==> src/rtl/subtraction_module_8bit_seq.sv <==
// Bit-serial signed subtractor: Diff = A - B - Bin, one bit per clock, LSB first.
// Signed overflow forces Diff to zero; Start/Busy/Done handshake with one-cycle Done.
module subtraction_module_8bit_seq #(
  parameter int WIDTH = 8,
  parameter int CNT_W = 3
) (
  input  logic             Clk,
  input  logic             Rst_n,
  input  logic             Start,
  input  logic [WIDTH-1:0] A,
  input  logic [WIDTH-1:0] B,
  input  logic             Bin,
  output logic             Busy,
  output logic             Done,
  output logic [WIDTH-1:0] Diff,
  output logic             Borrow,
  output logic             Overflow
);

  typedef enum logic [0:0] {
    IDLE  = 1'b0,
    SHIFT = 1'b1
  } state_t;

  localparam logic [CNT_W-1:0] LAST_BIT = CNT_W'(WIDTH - 1);
  localparam logic [CNT_W-1:0] CNT_ONE  = CNT_W'(1);

  state_t             state_q, state_d;
  logic [CNT_W-1:0]   cnt_q, cnt_d;
  logic [WIDTH-1:0]   a_q, a_d;
  logic [WIDTH-1:0]   b_q, b_d;
  logic [WIDTH-1:0]   res_q, res_d;
  logic               bw_q, bw_d;
  logic               busy_q, busy_d;
  logic               done_q, done_d;
  logic [WIDTH-1:0]   diff_q, diff_d;
  logic               borrow_q, borrow_d;
  logic               ovf_q, ovf_d;

  logic               bit_a_s, bit_b_s, bit_d_s, bw_nxt_s, ovf_s;

  // Next-state, datapath and handshake logic
  always_comb begin
    state_d  = state_q;
    cnt_d    = cnt_q;
    a_d      = a_q;
    b_d      = b_q;
    res_d    = res_q;
    bw_d     = bw_q;
    busy_d   = busy_q;
    done_d   = 1'b0;
    diff_d   = diff_q;
    borrow_d = borrow_q;
    ovf_d    = ovf_q;

    bit_a_s  = a_q[cnt_q];
    bit_b_s  = b_q[cnt_q];
    bit_d_s  = bit_a_s ^ bit_b_s ^ bw_q;
    bw_nxt_s = (~bit_a_s & bit_b_s) | (~(bit_a_s ^ bit_b_s) & bw_q);
    // borrow into the MSB versus borrow out of it
    ovf_s    = bw_q ^ bw_nxt_s;

    case (state_q)
      IDLE: begin
        if (Start) begin
          state_d = SHIFT;
          a_d     = A;
          b_d     = B;
          bw_d    = Bin;
          res_d   = {WIDTH{1'b0}};
          cnt_d   = {CNT_W{1'b0}};
          busy_d  = 1'b1;
        end else begin
          state_d = IDLE;
        end
      end
      SHIFT: begin
        res_d[cnt_q] = bit_d_s;
        bw_d         = bw_nxt_s;
        cnt_d        = cnt_q + CNT_ONE;
        if (cnt_q == LAST_BIT) begin
          state_d  = IDLE;
          busy_d   = 1'b0;
          done_d   = 1'b1;
          borrow_d = bw_nxt_s;
          ovf_d    = ovf_s;
          diff_d   = ovf_s ? {WIDTH{1'b0}} : res_d;
        end else begin
          state_d  = SHIFT;
        end
      end
      default: begin
        state_d = IDLE;
        busy_d  = 1'b0;
      end
    endcase
  end

  // State and datapath registers
  always_ff @(posedge Clk or negedge Rst_n) begin
    if (!Rst_n) begin
      state_q  <= IDLE;
      cnt_q    <= {CNT_W{1'b0}};
      a_q      <= {WIDTH{1'b0}};
      b_q      <= {WIDTH{1'b0}};
      res_q    <= {WIDTH{1'b0}};
      bw_q     <= 1'b0;
      busy_q   <= 1'b0;
      done_q   <= 1'b0;
      diff_q   <= {WIDTH{1'b0}};
      borrow_q <= 1'b0;
      ovf_q    <= 1'b0;
    end else begin
      state_q  <= state_d;
      cnt_q    <= cnt_d;
      a_q      <= a_d;
      b_q      <= b_d;
      res_q    <= res_d;
      bw_q     <= bw_d;
      busy_q   <= busy_d;
      done_q   <= done_d;
      diff_q   <= diff_d;
      borrow_q <= borrow_d;
      ovf_q    <= ovf_d;
    end
  end

  assign Busy     = busy_q;
  assign Done     = done_q;
  assign Diff     = diff_q;
  assign Borrow   = borrow_q;
  assign Overflow = ovf_q;

endmodule

==> config.mk <==
export PLATFORM = ihp-sg13g2
export DESIGN_NAME = subtraction_module_8bit_seq
export DESIGN_NICKNAME = d
export VERILOG_FILES = /design/src/rtl/subtraction_module_8bit_seq.sv
export SDC_FILE = /design/constraint.sdc
export NUM_CORES = 1
export LEC_CHECK = 0
export BUFFER_PORTS_ARGS = -buffer_cell sg13g2_buf_4
export CAP_MARGIN = 10
export CELL_PAD_IN_SITES_DETAIL_PLACEMENT = 0
export CELL_PAD_IN_SITES_GLOBAL_PLACEMENT = 1
export CORE_MARGIN = 20
export CORE_UTILIZATION = 47
export CTS_CLUSTER_DIAMETER = 80
export DETAILED_ROUTE_END_ITERATION = 8
export HOLD_SLACK_MARGIN = 0.08
export PLACE_DENSITY = 0.9
export SYNTH_ARGS = -nofsm -noshare
export SYNTH_HDL_FRONTEND = slang
export SYNTH_SLANG_ARGS = --single-unit
==> constraint.sdc <==
create_clock -name Clk -period 1.5 [get_ports Clk]
set_input_delay 0.375 -clock Clk [delete_from_list [all_inputs] [get_ports Clk]]
set_output_delay 0.375 -clock Clk [all_outputs]
set_load 0.03 [all_outputs]
==> run metrics, run 1 <==
status=completed; VDD IR-drop max=0.00590 V; Fin. Hold Viols=0; Comb power frac=between 40 and 50%; P_sw=1.59 mW; number of distinct library cells after synthesis=29; Final ANT Viol Nets=0; row count=24; largest net degree at the start of global routing=9; Mean Syn Cell Area=17.5 µm²; synth warn=1; CTS root buffer=buf_4; cell count after synthesis=238; main area contributors after synthesis=dfrbpq_1 47%, mux2_1 12%, nand2_1 5.2%, o21ai_1 3.3%, a21oi_1 2.8%; antenna diode count=0; Cell Int Power=3.46 mW; CTS tree=done; Layout area overhead=14.1%; Max Root-Sink Buffers=2; Via density=about 6.2; Switching Fraction=between 30% and 40%; first-pass GRT wire length=about 11 mm; GP Congestion=0.469; DP HPWL=5.74 mm; Top Ports=32; critical-path cell list=mux4_1, mux2_1, buf_2, buf_2, buf_1, nand2_1, mux2_1, nand3b_1; commonest non-fill, non-tap cell in the layout=buf_4; Setup crit end kind=register; Critical Path Slowest Stage Cell=mux4_1; vias=1,822; Hold/Removal Path Class=reg2reg; clock share of power=around 8.7%; wire per inst=23.5 µm; placed standard-cell area=between 4000 and 5000 µm²; fmax=approximately 0.73 GHz; fin cells=between 200 and 300; share of cells above drive strength 1=16.7%; Initial DRC Count=84; setup ws final=0.134 ns; slew at the pin closest to its max-slew limit=0.229 ns; DR DRC count=0; Critical Setup Path Class=reg2reg; Seq pwr share=between 40 and 50%; H-tree Lvls=3; Worst EP arrival=1.47 ns; Final nets=316; post-place setup slack=0.0749 ns; post-synthesis sequential area ratio=47.1%; Post-synth top flop=dfrbpq_1; CP max FO=8; share of the synthesized area in the top cell type=47.1%; hold buffers post-CTS=0; Setup crit start kind=register; Final Cycle Share=91.1%; endpoints failing setup=0; PwrDens=1060 nW/µm²; TritonRoute pass-1 iters=4; Setup Fix Bufs, Post-CTS=0; Synth Register Bits=40; vias in the first global route=1,825; # Taps=0; overflow left after global routing=0; fin crit period=1.37 ns; CP Data Required Time=1.61 ns; Synth area leader=dfrbpq_1; max_slew headroom=90.9%; Mapped Nets=258; Slew Viols, Final=0; fillcell total=459; final WL=6.91 mm; Mapped Area=about 4200 µm²; RSZ-0062 raised after global routing=false; most frequent cells in the layout=40 x buf_4, 39 x dfrbpq_1, 34 x buf_1; initial antenna violation count=0; max-fanout violation count=0; Core Area=approximately 8500 µm²; Final Cell Area=4750 µm²; Initial Util=between 40% and 50%; die height=134 µm; Sum Neg Setup Slack=0 ns; CP max stage delay=0.26 ns; Skew-Pair Late Insertion Delay=approximately 0.22 ns; Worst-path clk slew=0.04 ns; DIE AREA=18,000 µm²; Die Wd=134 µm; clock sink total=40; number of port buffers=31; post-CTS sizing=0; GRT Util Overall=5.60%; cts bufs inserted=9; Max-cap violations=0; Static Leak=262 nW; placed cells=between 200 and 300; Worst Skew=0.00427 ns
-- metal layers --
layer	vias up	track usage (%)	wire (µm)	share of wire (%)
Metal1	984	-	-	-
Metal2	807	15.3	3800	55
Metal3	31	8.02	2920	42
Metal4	0	0	191	2.8
Metal5	-	0	0	0
-- Yosys cell counts (5+ instances only) --
cell,number
a21oi_1,13
and3_1,5
buf_1,8
buf_2,5
buf_4,5
dfrbpq_1,40
inv_1,6
mux2_1,27
nand2_1,30
nand2b_1,11
nand3_1,10
nor2_1,13
nor2b_1,6
nor3_1,7
nor4_1,8
o21ai_1,15
-- path summary, 6_finish.rpt --
check / slack, ns / start / end / cells after the start
max reg2reg: 0.13 / cnt_q[1]$_DFFE_PN0P_ / res_q[2]$_DFFE_PN0P_ / 8
min: 0.29 / Diff[3]$_DFFE_PN0P_ / Diff[3]$_DFFE_PN0P_ / 2
min in group asynchronous: 0.37 / Rst_n / Diff[3]$_DFFE_PN0P_ / 1
max in group asynchronous: 0.84 / Rst_n / a_q[2]$_DFFE_PN0P_ / 2
min reg2reg: 0.29 / Diff[3]$_DFFE_PN0P_ / Diff[3]$_DFFE_PN0P_ / 2
max: 0.13 / cnt_q[1]$_DFFE_PN0P_ / res_q[2]$_DFFE_PN0P_ / 8
-- metrics by stage --
stage / total power, mW / util, % / hold slack [ns]
after global routing: 5.34 / 55.9 / 0.299
final: 5.05 / 55.9 / 0.285
after CTS: 5.08 / 55.9 / 0.289
after global placement: 4.58 / 54.4 / 0.275
after floorplan: 4.19 / - / 0.272
after detailed placement: 4.63 / 54.4 / 0.278
-- critical path: cells and delay by family, from the launching register on --
kind / cells / cell delay [ns]
flip-flops: 1 / 0.25
multiplexers: 3 / 0.54
AND/OR/NAND/NOR: 2 / 0.12
buffers and inverters: 3 / 0.35
-- area by class of cell --
type / instances / area [µm²] / area share [%]
Multi-Input combinational cell: 170 / 1880 / 39.5
Sequential cell: 40 / 1960 / 41.3
Timing Repair Buffer: 69 / 748 / 15.7
Clock buffer: 9 / 131 / 2.75
Inverter: 6 / 32.7 / 0.688
-- registers in the layout, summed over array words and instances (netlist names), 3 cells and up --
register,flops
Diff,8
res_q,7
cnt_q,3
a_q,8
b_q,8
-- logic make-up (layout without fill, tap and decap cells) --
family                 Yosys count  after routing  share of synthesized area (%)
AND/OR/NAND/NOR                105            105                           22.9
AO/OA/AOI/OAI                   34             34                           7.85
XOR/XNOR                         2              2                          0.698
flip-flops                      40             40                           47.1
multiplexers                    29             29                           13.6
buffers and inverters           28             84                           7.81
-- power by group through the flow --
stage | logic (mW) | registers [mW] | clock network, mW
finish | 2.27 | 2.34 | 0.439
global route | 2.47 | 2.38 | 0.490
CTS | 2.27 | 2.35 | 0.456
global placement | 2.23 | 2.35 | 0
detailed placement | 2.26 | 2.36 | 0
floorplan | 1.79 | 2.40 | 0
(Power assumes the default switching activity.)
==> inputs of run 2 (changes only) <==
Settings changed: ABC_AREA from default to 1, CORE_UTILIZATION 47 to 45, PLACE_DENSITY 0.9 to 0.88.
==> run metrics, run 2 <==
status=completed; hold path start=res_q[5]$_DFFE_PN0P_; TritonRoute pass-1 iters=4 (unchanged); Worst Skew=0.00853 ns (+0.00426 ns); Top Ports=32 (unchanged); placed cells=302 (+6.0%); PwrDens=1010 nW/µm² (-4.9%); Pwr Total=4.68 mW (-7.2%); RSZ-0062 raised after global routing=false; Final Cycle Share=92.7% (+1.6 points); largest net degree at the start of global routing=9 (unchanged); Hold/Removal Path Class=reg2reg; vias=1,726 (-5.3%); fin cells=318 (+8.2%); antenna diode count=0 (unchanged); Metal3 Use GR=9.63% (+1.6 points); Crit. Startpoint=cnt_q[2]$_DFFE_PN0P_; Max Root-Sink Buffers=2 (unchanged); CTS tree=done; DIE AREA=18,000 µm² (+0.18%); share of cells above drive strength 1=22.6% (+6.0 points); Sum Neg Setup Slack=0 ns (unchanged); Worst-path clk slew=0.05 ns (about the same); Static Leak=265 nW (+1.1%); Fin. Hold Viols=0 (unchanged); cts bufs inserted=9 (unchanged); commonest non-fill, non-tap cell in the layout=nand2_1; Setup crit start kind=register; CP max FO=8 (unchanged); Worst EP arrival=1.50 ns (+0.03 ns); slew at the pin closest to its max-slew limit=0.225 ns (-0.00309 ns); Initial Util=47.0% (-2.0 points); endpoints failing setup=0 (unchanged); Setup Fix Bufs, Post-CTS=0 (unchanged); die height=134 µm (about the same); Layout area overhead=16.0%; Via density=5.43 (-12%); Metal2 usage=13.4% (-1.9 points); Critical Setup Path Class=reg2reg; Synth area leader=dfrbpq_1; Final ANT Viol Nets=0 (unchanged); most frequent cell after synthesis=nand2_1; Synth Register Bits=41 (+2.5%); synth warn=1 (unchanged); Post-synth top flop=dfrbpq_1; initial antenna violation count=0 (unchanged); FF-to-FF Start=cnt_q[2]$_DFFE_PN0P_; first-pass GRT wire length=11.0 mm (-0.52%); Setup crit end kind=register; VDD IR-drop max=0.00848 V (+44%); fin crit period=1.39 ns (+0.0239 ns); max_slew headroom=91.0% (+0.12 points); overflow left after global routing=0 (unchanged); Mapped Area=3990 µm² (-4.0%); max-fanout violation count=0 (unchanged); Die Wd=134 µm (about the same); DP HPWL=5.64 mm (-1.6%); number of port buffers=31 (unchanged); most frequent cells in the layout=59 x nand2_1, 42 x buf_4, 40 x nand3_1; Max-cap violations=0 (unchanged); Core Area=8490 µm² (unchanged); GR Metal4 Demand/Resource=0.133% (+0.13 points); cell count after synthesis=253 (+6.3%); CP Data Required Time=1.61 ns (about the same); final WL=6.86 mm (-0.77%); Mean Syn Cell Area=15.8 µm² (-9.7%); number of distinct library cells after synthesis=25 (-14%); grt peak-use layer=Metal2; CTS root buffer=buf_4; # Taps=0 (unchanged); clock sink total=41 (+2.5%); Mapped Nets=273 (+5.8%); row count=24 (unchanged); top cells by count, synth=59 x nand2_1, 41 x dfrbpq_1, 40 x nand3_1; fmax=0.719 GHz (-1.7%); vias in the first global route=1,834 (+0.49%); share of the synthesized area in the top cell type=50.3% (+3.2 points); DR DRC count=0 (unchanged); H-tree Lvls=3 (unchanged); Initial DRC Count=57 (-32%); wire per inst=21.6 µm (-8.3%); Slew Viols, Final=0 (unchanged); GRT Util Overall=5.68% (+0.080 points); Skew-Pair Late Insertion Delay=0.23 ns (about the same); Final nets=333 (+5.4%); GP Congestion=0.495 (+5.7%); main area contributors after synthesis=dfrbpq_1 50%, nand2_1 11%, nand3_1 9.1%, mux2_1 5.0%, nor2_1 3.8%; post-synthesis sequential area ratio=50.3% (+3.2 points)
-- run 2: cells by family (layout without fill, tap and decap cells) --
kind of cell | count (synthesis) | count (layout) | synth area share, %
multiplexers | 11 | 11 | 5.00
AND/OR/NAND/NOR | 154 | 154 | 32.3
flip-flops | 41 | 41 | 50.3
AO/OA/AOI/OAI | 13 | 13 | 3.13
buffers and inverters | 34 | 99 | 9.22
-- run 2: repair_timing --
item	4_1_cts	5_1_grt
hold buffers	0	0
gates resized for setup	0	4
setup endpoints to repair	0	15
-- run 2: layout make-up --
class	instances	area [µm²]
Multi-Input combinational cell	178	1620
Sequential cell	41	2010
Timing Repair Buffer	59	688
Clock buffer	9	131
Inverter	24	149
Clock inverter	7	38.1
Fill cell	496	3860
-- run 2: per-stage QoR --
stage / area (µm²) / utilization, % / worst slack (ns) / hold slack, ns
after floorplan: 3990 / - / 0.341 / 0.266
after global placement: 4460 / 52.5 / 0.0880 / 0.280
after detailed placement: 4460 / 52.5 / 0.0536 / 0.283
after CTS: 4630 / 54.5 / 0.0386 / 0.299
after global routing: 4630 / 54.6 / 0.00783 / 0.299
final: 4630 / 54.6 / 0.110 / 0.296
-- run 2: report_power, final --
group	internal (mW)	switching [mW]	total [mW]
sequential	2.19	0.231	2.42
clock	0.234	0.249	0.484
combinational	0.777	1.00	1.78
total	3.20	1.48	4.68
-- run 2: final timing paths --
kind / depth (start not counted) / end / slack (ns)
setup reg to reg: 12 / res_q[1]$_DFFE_PN0P_ / 0.11
min in group asynchronous: 1 / Done$_DFF_PN0_ / 0.35
hold / removal: 2 / res_q[5]$_DFFE_PN0P_ / 0.30
max in group asynchronous: 3 / Diff[2]$_DFFE_PN0P_ / 0.77
setup / recovery: 12 / res_q[1]$_DFFE_PN0P_ / 0.11
hold reg to reg: 2 / res_q[5]$_DFFE_PN0P_ / 0.30
-- run 2: critical path: stages (launching register included) --
cell      delay [ns]
dfrbpq_1        0.26
buf_2           0.14
nor2b_2         0.18
nand2_2         0.07
nand2_2         0.05
nor2_2          0.05
nand2_2         0.05
nand2_1         0.06
nand3_1         0.05
buf_4           0.11
nand3_1         0.12
nand3_1         0.06
nand2_1         0.07
-- run 2: routing by layer --
metal	vias up	routed length (µm)
Metal4	0	152
Metal1	967	-
Metal5	-	0
Metal2	735	3440
Metal3	24	3270
